### config.mk
export PLATFORM = ihp-sg13g2
export DESIGN_NAME = delta_adc_mc
export DESIGN_NICKNAME = d
export VERILOG_FILES = /design/src/rtl/delta_adc_mc.sv
export SDC_FILE = /design/constraint.sdc
export NUM_CORES = 1
export LEC_CHECK = 0
export BUFFER_PORTS_ARGS = -buffer_cell sg13g2_buf_2
export CAP_MARGIN = 25
export CORE_UTILIZATION = 35
export CTS_CLUSTER_DIAMETER = 120
export DETAILED_ROUTE_END_ITERATION = 8
export PLACE_DENSITY = 0.55
export SLEW_MARGIN = 40
export SYNTH_ARGS = -nofsm -noshare
export SYNTH_HDL_FRONTEND = slang
export SYNTH_SLANG_ARGS = --single-unit
### constraint.sdc
create_clock -name clk -period 5.4 [get_ports clk]
set_input_delay 0.54 -clock clk [delete_from_list [all_inputs] [get_ports clk]]
set_output_delay 0.54 -clock clk [all_outputs]
set_load 0.1 [all_outputs]
### src/rtl/delta_adc_mc.sv
// Multi-channel PWM-feedback delta ADC: shared period/strobe counters, per-channel tracking
// loops and a round-robin result stream. Define DELTA_ADC_MC_AVG_EN to report 4-tick averages.
module delta_adc_mc #(
  parameter int unsigned W             = 16,
  parameter int unsigned CH            = 4,
  parameter int unsigned STROBE_CYCLES = 64,
  parameter int unsigned STEP          = 1,
  localparam int unsigned CW           = (CH > 1) ? $clog2(CH) : 1
) (
  input  logic          clk,
  input  logic          reset,
  input  logic          enable_i,
  input  logic [W-1:0]  period_i,
  input  logic [CH-1:0] comparator_i,
  output logic [CH-1:0] pwm_o,
  output logic [W-1:0]  result_data_o,
  output logic [CW-1:0] result_ch_o,
  output logic          result_valid_o,
  input  logic          result_ready_i,
  output logic [CH-1:0] overrun_o,
  input  logic          overrun_clr_i
);

  localparam int unsigned SW = $clog2(STROBE_CYCLES);

  logic [CH-1:0] sync1_q, sync2_q;
  logic [W-1:0]  cnt_q, shadow_q;
  logic [SW-1:0] strobe_q;
  logic [W-1:0]  duty_q [CH];
  logic [W-1:0]  duty_d [CH];
  logic [W-1:0]  res_q  [CH];
  logic [W-1:0]  res_d  [CH];
  logic [CH-1:0] pend_q, pend_d, pop, ovr_q, ovr_d, pwm_q, pwm_d;
  logic [W-1:0]  data_q;
  logic [CW-1:0] ch_q, ptr_q, sel, idx;
  logic          valid_q, found, pop_en, wrap, load, tick, report;

  // A shadow of 0/1 counts as a permanent wrap, so the first enabled cycle loads period_i.
  assign wrap = (shadow_q < W'(2)) || (cnt_q == shadow_q - W'(1));
  assign load = enable_i && wrap;
  assign tick = enable_i && (strobe_q == SW'(STROBE_CYCLES - 1));

`ifdef DELTA_ADC_MC_AVG_EN
  logic [1:0]   avg_q;
  logic [W+1:0] acc_q [CH];
  logic [W+1:0] acc_d [CH];
  assign report = tick && (avg_q == 2'd3);
`else
  assign report = tick;
`endif

  for (genvar c = 0; c < CH; c++) begin : gen_ch
    logic [W:0] up, nxt;
    always_comb begin
      up  = {1'b0, duty_q[c]} + (W+1)'(STEP);
      nxt = {1'b0, duty_q[c]};
      if (tick) begin
        if (sync2_q[c]) begin
          nxt = (up > {1'b0, shadow_q}) ? {1'b0, shadow_q} : up;
        end else begin
          nxt = (nxt >= (W+1)'(STEP)) ? nxt - (W+1)'(STEP) : '0;
        end
      end
      // Clamp against the period that is being loaded on this same edge.
      if (load && (nxt > {1'b0, period_i})) nxt = {1'b0, period_i};
    end
    assign duty_d[c] = nxt[W-1:0];
`ifdef DELTA_ADC_MC_AVG_EN
    logic [W+1:0] sum;
    assign sum      = acc_q[c] + {2'b00, duty_d[c]};
    assign acc_d[c] = report ? '0 : (tick ? sum : acc_q[c]);
    assign res_d[c] = report ? sum[W+1:2] : res_q[c];
`else
    assign res_d[c] = report ? duty_d[c] : res_q[c];
`endif
  end

  always_comb begin
    found = 1'b0;
    sel   = '0;
    idx   = '0;
    for (int i = 0; i < CH; i++) begin
      idx = CW'((int'(ptr_q) + i) % CH);
      if (!found && pend_q[idx]) begin
        found = 1'b1;
        sel   = idx;
      end
    end
    pop_en = !valid_q || result_ready_i;
    pop    = (pop_en && found) ? (CH'(1) << sel) : '0;
    // A tick re-arms a channel even if it is popped on the same edge.
    pend_d = (pend_q & ~pop) | {CH{report}};
    ovr_d  = (overrun_clr_i ? '0 : ovr_q) | ({CH{report}} & pend_q & ~pop);
    for (int c = 0; c < CH; c++) begin
      pwm_d[c] = enable_i && (shadow_q >= W'(2)) && (cnt_q < duty_q[c]);
    end
  end

  always_ff @(posedge clk or negedge reset) begin
    if (!reset) begin
      sync1_q  <= '0;
      sync2_q  <= '0;
      cnt_q    <= '0;
      shadow_q <= '0;
      strobe_q <= '0;
      pend_q   <= '0;
      ovr_q    <= '0;
      pwm_q    <= '0;
      data_q   <= '0;
      ch_q     <= '0;
      ptr_q    <= '0;
      valid_q  <= 1'b0;
      for (int c = 0; c < CH; c++) begin
        duty_q[c] <= '0;
        res_q[c]  <= '0;
      end
    end else begin
      sync1_q <= comparator_i;
      sync2_q <= sync1_q;
      if (enable_i) begin
        cnt_q    <= load ? '0 : cnt_q + W'(1);
        strobe_q <= tick ? '0 : strobe_q + SW'(1);
        if (load) shadow_q <= period_i;
      end
      for (int c = 0; c < CH; c++) begin
        duty_q[c] <= duty_d[c];
        res_q[c]  <= res_d[c];
      end
      pend_q <= pend_d;
      ovr_q  <= ovr_d;
      pwm_q  <= pwm_d;
      if (pop_en) begin
        if (found) begin
          valid_q <= 1'b1;
          data_q  <= res_q[sel];
          ch_q    <= sel;
          ptr_q   <= (sel == CW'(CH - 1)) ? '0 : sel + CW'(1);
        end else begin
          valid_q <= 1'b0;
        end
      end
    end
  end

`ifdef DELTA_ADC_MC_AVG_EN
  always_ff @(posedge clk or negedge reset) begin
    if (!reset) begin
      avg_q <= '0;
      for (int c = 0; c < CH; c++) acc_q[c] <= '0;
    end else begin
      if (tick) avg_q <= avg_q + 2'd1;
      for (int c = 0; c < CH; c++) acc_q[c] <= acc_d[c];
    end
  end
`endif

  assign pwm_o          = pwm_q;
  assign result_data_o  = data_q;
  assign result_ch_o    = ch_q;
  assign result_valid_o = valid_q;
  assign overrun_o      = ovr_q;

endmodule
Word-level counts from Yosys, hierarchy flattened:

Index checks and enable logic that the tools add are counted.

* flip-flop bits (word level): 207
* bits in latches: 0
* memory bits (writable): 0
* bits in read-only memories: 0
* input port bits: 25
* output and inout bits: 27
* word-level logic and storage cells: 137
* memories kept: 0

* add/subtract/negate cells: 15
* multipliers: 0
* divide/modulo/power cells: 0
* magnitude comparators: 23
* equal/unequal tests: 3
* shift-type cells: 1
* muxes and demuxes: 45
* bitwise operators: 7
* reductions and logical operators: 23

Operator list (count)
* two-way mux 17 bit: 16
* greater-than comparator 17 x 16 -> 1 bit: 8
* two-way mux 16 bit: 7
* adder 16 x 1 -> 17 bit (second input constant): 4
* subtractor 16 x 1 -> 17 bit (second input constant): 4
* >= comparator 16 x 1 -> 1 bit (second input constant): 4
* < comparator 16 bit: 4
* binary-select mux 16 bit (select 2 bit): 1
* adder 16 x 1 -> 16 bit (second input constant): 1
* == test 16 bit: 1
* >= comparator 16 x 2 -> 1 bit (second input constant): 1
* < comparator 16 x 2 -> 1 bit (second input constant): 1
* subtractor 16 x 1 -> 16 bit (second input constant): 1
* logical AND 1 bit: 15
* bitwise AND 4 bit: 3
* < comparator 2 x 3 -> 1 bit (second input constant): 4
* two-way mux 2 bit: 5
* two-way mux 1 bit: 9
* binary-select mux 1 bit (select 2 bit): 4
* two-way mux 4 bit: 2
* OR 4 bit: 2
* adder 6 x 1 -> 6 bit (second input constant): 1
* == test 6 bit (second input constant): 1
* two-way mux 6 bit: 1
* 10 further kinds: 17

Longest topological paths before layout:

Gate-level depths: netlist of run 1.

* word-level depth: 17
* gate-level depth with buffers: 28
* mapped depth without buffers: 17

Worst setup path after synthesis of run 1:

Ideal clock, no wire load.

* kind: input-to-reg
* from: input port enable_i
* to: register res_q[26] (netlist name)
* arrival time: 3069 ps
* slack: 2209 ps
* stages: 21
* buffers on the path: 7
* cells stage by stage: and4_1 -> buf_1 -> nand3_1 -> nor2_1 -> buf_2 -> buf_2 -> buf_1 -> buf_1 -> nand2b_1 -> a22oi_1 -> nor2_1 -> nor4_1 -> nand4_1 -> a221oi_1 -> nand3_1 -> or3_1 -> a21oi_1 -> buf_4 -> buf_4 -> mux2_1 -> mux2_1

* word-level cells in the longest chain between the ends: 5
* elaborated cells on any way between the ends: 6
* classes of those cells: 1 x order compare; 2 x mux; 3 x reduce/logical

RTL lines
* from (decl): RTL line 12 `input logic enable_i,`
* logical AND 1 bit: RTL line 41 `assign tick = enable_i && (strobe_q == SW'(STROBE_CYCLES - 1));`
* two-way mux 17 bit: RTL line 57 `if (tick) begin`
* greater-than comparator 17 x 16 -> 1 bit: RTL line 65 `if (load && (nxt > {1'b0, period_i})) nxt = {1'b0, period_i};`
* logical AND 1 bit: RTL line 65
* two-way mux 16 bit *: RTL line 65
* named net gen_ch[2].nxt[10]: RTL line 53 `logic [W:0] up, nxt;`
* to (signal, indexed assignment): RTL line 127 `res_q[c] <= res_d[c];`
* to (decl): RTL line 31 `logic [W-1:0] res_q [CH];`

Mark *: on every way through the listed nets, which the timed path passes. The rest lies on a longest branch.
A chain may end at the register's enable or synchronous reset.

Final worst setup path of run 1:

* from: register duty_q[35] (netlist name)
* to: register res_q[45] (netlist name)

* word-level cells in the longest chain between the ends: 8
* elaborated cells on any way between the ends: 11
* classes of those cells: 2 x add/sub; 3 x order compare; 5 x mux; 1 x reduce/logical

RTL lines
* from (decl): RTL line 29 `logic [W-1:0] duty_q [CH];`
* from (signal, indexed assignment): RTL line 126 `duty_q[c] <= duty_d[c];`
* adder 16 x 1 -> 17 bit: RTL line 55 `up = {1'b0, duty_q[c]} + (W+1)'(STEP);`
* greater-than comparator 17 x 16 -> 1 bit: RTL line 59 `nxt = (up > {1'b0, shadow_q}) ? {1'b0, shadow_q} : up;`
* two-way mux 17 bit: RTL line 59
* two-way mux 17 bit: RTL line 58 `if (sync2_q[c]) begin`
* two-way mux 17 bit *: RTL line 57
* greater-than comparator 17 x 16 -> 1 bit: RTL line 65
* logical AND 1 bit: RTL line 65
* two-way mux 16 bit *: RTL line 65

Mark *: on every way between the ends. The rest lies on a longest branch, timed or not.

==> metrics.md, run 1 <==
| Metric | Value |
|---|---|
| Status | `finished, final reports clean` |
| Clock skew | `0.0216 ns` |
| HP Class | `register to register` |
| Post-Place Cell Area | `0.0372 sq mm` |
| # clock sinks | `207` |
| Clock buffer depth | `3` |
| RePlAce Congestion | `0.577` |
| Worst slew pin tran | `0.740 ns` |
| Top cell type's share of synthesized area | `0.266` |
| Pre-CTS setup slack | `0.586 ns` |
| # rows | `86` |
| Clk Latency, worst-skew pair | `0.29 ns` |
| Chip width | `365 um` |
| Grt ovf | `0` |
| Main synth FF type | `dfrbpq_1` |
| Initial antenna violation count | `1` |
| Placed Instances | `2955` |
| Final slew viol count | `0` |
| Core ar. | `0.107 sq mm` |
| Initial drt markers | `2196` |
| Design area | `0.0392 sq mm` |
| Critical-path cell list | `nand4_1 -> buf_1 -> nor4_2 -> xnor2_1 -> a221oi_1 -> a221oi_1 -> nand3_1 -> a21o_1 -> buf_1 -> buf_1 -> nand4_1 -> nand3b_1 -> a221oi_1 -> o21ai_1 -> a221oi_1 -> a221oi_1 -> o21ai_1 -> buf_2 -> buf_1 -> and3_1 -> a21o_1` |
| DRT Wirelength | `127000 um` |
| Antenna diode count | `0` |
| Port Buffers | `51` |
| Leak pwr | `4380 nW` |
| Fin nets | `3020` |
| Tapcells | `0` |
| # DRC | `0` |
| Fillers | `7125` |
| RSZ-0062 raised after global routing | `no` |
| Critical path type | `register to register` |
| Mean area per synthesized cell | `12.8 sq um` |
| Synthesis-to-layout area growth | `2.80%` |
| Detailed placement HPWL | `104000 um` |
| Drt first pass iters | `5` |
| Pins over their fanout limit | `0` |
| Count of final hold-check violations | `0` |
| Via density | `7.81` |
| First-pass GRT wire length | `180000 um` |
| WP data required | `5.56 ns` |
| Starting Density | `0.356` |
| Synthesized netlist net count | `3010` |
| Avg WL per Cell | `42.3 um` |
| Crit path max fanout | `8` |
| Synth Cell Area | `0.0381 sq mm` |
| DR vias | `23500` |
| Die height | `365 um` |
| Post-CTS Setup Inserts | `0` |
| Global-route usage over all layers | `0.122` |
| Slowest stage delay, CP | `0.42 ns` |
| TritonCTS Buffers | `38` |
| Most frequent CP cell | `a221oi_1` |
| Final WS setup | `0.485 ns` |
| Max Freq | `203 MHz` |
| Peak supply drop | `0.00199 V` |
| Largest area contributor in the synthesized netlist | `dfrbpq_1` |
| Slowest CP cell | `nand4_1` |
| Synth warnings | `1` |
| Die area | `0.133 sq mm` |
| Pin count of the biggest net entering global routing | `9` |
| Layout cell share with drive strength beyond 1 | `0.0436` |
| Final Setup Violations | `0` |
| CTS tree | `built` |
| Max-slew headroom | `0.705` |
| Worst hold slack | `0.179 ns` |
| Unique masters post-synth | `36` |
| Hold-fix buffers, CTS | `0` |
| Setup TNS | `0 ns` |
| Clk slew on worst S/H paths | `0.03 ns` |
| DRT antenna net count | `0` |
| Final std cells w/o fill | `3004` |
| CTS root buffer | `buf_16` |
| Number of synthesized register bits | `207` |
| Vias in the first global route | `21900` |
| H-tree depth | `3` |
| Tmin final | `4.92 ns` |
| Crit. End Element | `register` |
| Fin crit share | `0.910` |
| Gate Count Post-Synth | `2985` |
| Ports | `52` |
| Power per cell area | `143 mW/mm^2` |
| Post-CTS sizing | `0` |
| Post-layout util | `0.366` |
| Max_cap viols | `0` |
| CP Launch Type | `register` |
| Register area share after synthesis | `0.266` |
| Overall power | `5.59 mW` |
| Top cells by area, synth | `dfrbpq_1 (27%), o21ai_1 (7.8%), mux2_1 (5.5%)` |
| Data arrival, critical path | `5.08 ns` |
==> report_power, final <==
group	internal, mW	switching [mW]
clock network	1.15	0.572
registers	2.34	0.160
logic	0.544	0.819
total	4.03	1.55
==> cell usage in the layout (no fill, tap or decap), types with 12 or more instances in the layout <==
cell type	Yosys	final
a21o_1	64	64
and4_1	24	24
buf_2	73	54
nor4_1	66	66
buf_1	254	302
o21ai_1	326	326
a22oi_1	87	87
xor2_1	22	22
nor2b_1	21	21
nand2_1	258	258
a221oi_1	86	86
buf_16	4	42
and2_1	61	61
nor3_1	126	126
or2_1	34	34
nand3b_1	16	16
inv_1	140	142
or4_1	30	30
a21oi_1	200	200
nor4_2	12	12
mux4_1	16	16
nand4_1	62	62
xnor2_1	107	107
dfrbpq_1	207	207
nand2b_1	81	81
nand3_1	88	88
mux2_1	116	116
and3_1	38	38
or3_1	27	27
nor2_1	266	266
==> routing by layer <==
metal | vias up | global-route usage | routed length [um]
Metal2 | 11200 | 0.273 | 54600
Metal4 | 50 | 0.0167 | 12700
Metal1 | 10700 | - | -
Metal3 | 1520 | 0.205 | 59400
Metal5 | - | 0 | 492
==> flip-flops by register name, summed over array words and instances, names as in the netlist, 6 cells and up <==
| register | flops |
|---|---|
| result_data_o | 16 |
| cnt_q | 16 |
| shadow_q | 16 |
| strobe_q | 6 |
| res_q | 64 |
| duty_q | 64 |
==> worst paths after layout <==
kind	slack, ns	from	endpoint	cells after the start
max	0.48	duty_q[35]	res_q[45]	21
min	0.18	sync1_q[0]	sync2_q[0]	0
max reg2reg	0.48	duty_q[35]	res_q[45]	21
min reg2reg	0.18	sync1_q[0]	sync2_q[0]	0
max in group asynchronous	3.55	reset	cnt_q[15]	6
min in group asynchronous	0.70	reset	res_q[51]	2
==> layout make-up <==
type	count	area [sq um]	share of cell area
Inverter	140	762	0.0194
Sequential cell	207	10100	0.259
Multi-Input combinational cell	2251	23600	0.603
Timing Repair Buffer	357	2700	0.0688
Clock inverter	6	43.5	0.00111
Clock buffer	43	1930	0.0492
==> cell families after synthesis <==
family | count (synthesis) | synth area share
AOI/OAI and AO/OA | 766 | 0.205
xor gates and xnor gates | 129 | 0.0491
buffers and inverters | 527 | 0.114
DFF | 207 | 0.266
muxes | 132 | 0.0712
and+or+nand+nor | 1224 | 0.294
==> synthesized netlist by cell type (11+ instances only) <==
cell and instances:
a21o_1 64, a21oi_1 200, a221oi_1 86, a22oi_1 87
and2_1 61, and3_1 38, and4_1 24, buf_1 254
buf_2 73, buf_4 45, buf_8 11, dfrbpq_1 207
inv_1 140, mux2_1 116, mux4_1 16, nand2_1 258
nand2b_1 81, nand3_1 88, nand3b_1 16, nand4_1 62
nor2_1 266, nor2b_1 21, nor3_1 126, nor4_1 66
nor4_2 12, o21ai_1 326, or2_1 34, or3_1 27
or4_1 30, xnor2_1 107, xor2_1 22
==> worst max-delay path: cells and delay by family, from the launching register on <==
kind | cells | cell delay [ns]
xor+xnor | 1 | 0.29
flops | 1 | 0.28
buf+inv | 5 | 1.09
compound gates | 9 | 1.72
simple gates | 6 | 1.40
No activity file was read; power rests on OpenSTA's default activity.
==> run 2, diff against run 1 <==
- PLACE_DENSITY: 0.55 -> unset
- SKIP_LAST_GASP: unset -> 1
==> run 2 against run 1 <==
  * Non-clock buffer count up 4
  * Maximum frequency up 3.5%
  * Final cell count down 0.27%
  * Critical path depth down 1
  * Final area down 0.98%
  * Die area unchanged
  * Global-route usage down 0.69 points
  * Wire length down 4.9%
  * Critical endpoint is now res_q[31]
  * Largest cell class unchanged
  * Largest power group unchanged
==> metrics.md, run 2 (same netlist as run 1, synthesis figures left out) <==
| Metric | Value |
|---|---|
| WP data required | `5.54 ns (-0.02 ns)` |
| Ports | `52 (unchanged)` |
| Grt ovf | `0 (unchanged)` |
| WL Metal4 | `14400 um (+14%)` |
| Metal3 usage | `0.190 (-0.0152)` |
| DR vias | `23500 (+0.0085%)` |
| Tapcells | `0 (unchanged)` |
| GRT busiest layer | `Metal2` |
| Slowest CP cell | `nor3_1` |
| Critical-path cell list | `nand4_1 -> nor3_1 -> mux2_1 -> a221oi_1 -> and2_1 -> a221oi_1 -> nor3_1 -> nor3_2 -> buf_1 -> nand3_1 -> nand4_1 -> xnor2_1 -> nor3_1 -> nand3_1 -> or3_1 -> a21oi_1 -> buf_1 -> buf_1 -> mux2_1 -> mux2_1` |
| Metal2 wire length | `50700 um (-7.2%)` |
| Sw Share | `0.279 (+0.000949)` |
| Critical path type | `register to register` |
| Largest regs | `duty_q: 64 flops, res_q: 64 flops` |
| Final slew viol count | `0 (unchanged)` |
| Fin nets | `3018 (-0.066%)` |
| Metal4 Use GR | `0.0133 (-0.00338)` |
| Worst slew pin tran | `0.696 ns (-0.0439 ns)` |
| Detailed placement HPWL | `96800 um (-6.9%)` |
| Data arrival, critical path | `4.89 ns (-0.19 ns)` |
| Clock power share | `0.272 (-0.037)` |
| Leak pwr | `4400 nW (+0.57%)` |
| Starting Density | `0.356 (unchanged)` |
| Pin count of the biggest net entering global routing | `9 (unchanged)` |
| Max-slew headroom | `0.723 (+0.0175)` |
| Synthesis-to-layout area growth | `1.80%` |
| DRT antenna net count | `0 (unchanged)` |
| CTS root buffer | `buf_16` |
| H-tree depth | `2 (-1)` |
| Worst hold slack | `0.192 ns (+0.0128 ns)` |
| Global-route usage over all layers | `0.115 (-0.00691)` |
| Power per cell area | `136 mW/mm^2 (-4.7%)` |
| Post-layout util | `0.363 (-0.00358)` |
| Post-CTS Setup Inserts | `0 (unchanged)` |
| Slowest stage delay, CP | `0.52 ns (+0.10 ns)` |
| Port Buffers | `51 (unchanged)` |
| Chip width | `365 um (unchanged)` |
| Die area | `0.133 sq mm (unchanged)` |
| RSZ-0062 raised after global routing | `no` |
| Clk slew on worst S/H paths | `0.03 ns (about the same)` |
| TritonCTS Buffers | `32 (-16%)` |
| Routed wl Metal3 | `54800 um (-7.8%)` |
| Tmin final | `4.75 ns (-0.167 ns)` |
| Crit path max fanout | `8 (unchanged)` |
| Final Setup Violations | `0 (unchanged)` |
| Setup TNS | `0 ns (unchanged)` |
| Layout cell share with drive strength beyond 1 | `0.0417 (-0.00189)` |
| CTS tree | `built` |
| Hold-fix buffers, CTS | `0 (unchanged)` |
| First-pass GRT wire length | `172000 um (-4.7%)` |
| # DRC | `0 (unchanged)` |
| Max Freq | `211 MHz (+3.5%)` |
| Peak supply drop | `0.00247 V (+24%)` |
| Logic pwr share | `0.252 (+0.008)` |
| Clk Latency, worst-skew pair | `0.27 ns (-0.02 ns)` |
| Grt Metal2 use | `0.263 (-0.00938)` |
| Initial drt markers | `2533 (+15%)` |
| # rows | `86 (unchanged)` |
| Post-Place Cell Area | `0.0372 sq mm (about the same)` |
| Via density | `7.83 (+0.28%)` |
| Avg WL per Cell | `40.4 um (-4.6%)` |
| Overall power | `5.27 mW (-5.7%)` |
| Most frequent cells in the layout | `o21ai_1 (326), buf_1 (301), nor2_1 (266)` |
| Die height | `365 um (unchanged)` |
| Max_cap viols | `0 (unchanged)` |
| Initial antenna violation count | `0 (-1)` |
| RePlAce Congestion | `0.580 (+0.54%)` |
| Clock skew | `0.0171 ns (-0.00448 ns)` |
| Drt first pass iters | `5 (unchanged)` |
| HP Class | `register to register` |
| Core ar. | `0.107 sq mm (unchanged)` |
| Psw | `1.47 mW (-5.4%)` |
| Crit. End Element | `register` |
| Post-CTS sizing | `0 (unchanged)` |
| Design area | `0.0388 sq mm (-0.98%)` |
| DRT Wirelength | `121000 um (-4.9%)` |
| Count of final hold-check violations | `0 (unchanged)` |
| Vias in the first global route | `21200 (-3.3%)` |
| Status | `finished, final reports clean` |
| CP Launch Type | `register` |
| Fin crit share | `0.879 (-0.0309)` |
| Antenna diode count | `0 (unchanged)` |
| Pins over their fanout limit | `0 (unchanged)` |
| Part of the power in registers | `0.475 (+0.028)` |
| Commonest non-fill, non-tap cell in the layout | `o21ai_1` |
| # clock sinks | `207 (unchanged)` |
| Clock buffer depth | `3 (unchanged)` |
| Internal power | `3.80 mW (-5.8%)` |
==> run 2: cell types whose count changed in the layout (fill, tap and decap cells not counted) <==
cell,change
inv_1,-1
buf_16,-9
inv_2,-2
buf_1,-1
inv_4,-1
buf_4,-1
buf_8,+1
buf_2,+6
==> run 2: per-layer routing <==
metal   vias up  share of wire
Metal5        -         0.0087
Metal4       98           0.12
Metal3     1703           0.45
Metal2    11000           0.42
Metal1    10600              -
==> run 2: final cells by class <==
type                       instances  area [sq um]
clock inverter                     2          12.7
clock buffer                      35          1540
multi-input combinational       2251         23600
inverter                         140           762
sequential                       207         10100
timing repair buffer             361          2730
fill                            7115         68200
==> run 2: path summary, 6_finish.rpt <==
path / startpoint / cells past startpoint / slack, ns / end
max: duty_q[20] / 20 / 0.65 / res_q[31]
max in group asynchronous: reset / 5 / 3.72 / duty_q[0]
max reg2reg: duty_q[20] / 20 / 0.65 / res_q[31]
min in group asynchronous: reset / 1 / 0.52 / res_q[8]
min: sync1_q[2] / 0 / 0.19 / sync2_q[2]
min reg2reg: sync1_q[2] / 0 / 0.19 / sync2_q[2]
==> run 2: through the flow <==
stage / setup WS, ns / std cells
final: 0.651 / 2996
after global routing: 0.368 / 2996
after CTS: 0.808 / 2996
after detailed placement: 0.823 / 2959
after global placement: 0.942 / 2959
after floorplan: 2.21 / 2985
==> run 2: power by group through the flow <==
stage | clock (mW) | sequential, mW | combinational (mW)
floorplan | 0 | 2.50 | 0.973
global placement | 0 | 2.52 | 1.30
detailed placement | 0 | 2.52 | 1.31
CTS | 1.43 | 2.50 | 1.31
global route | 1.48 | 2.52 | 1.43
finish | 1.43 | 2.51 | 1.33
==> run 2: worst max-delay path, delay by kind of cell (launching register included) <==
family                 cells  cell delay [ns]
buffers and inverters      3             0.56
XOR/XNOR                   1             0.17
AO/OA/AOI/OAI              3             0.45
multiplexers               3             0.57
AND/OR/NAND/NOR           10             2.56
flip-flops                 1             0.31
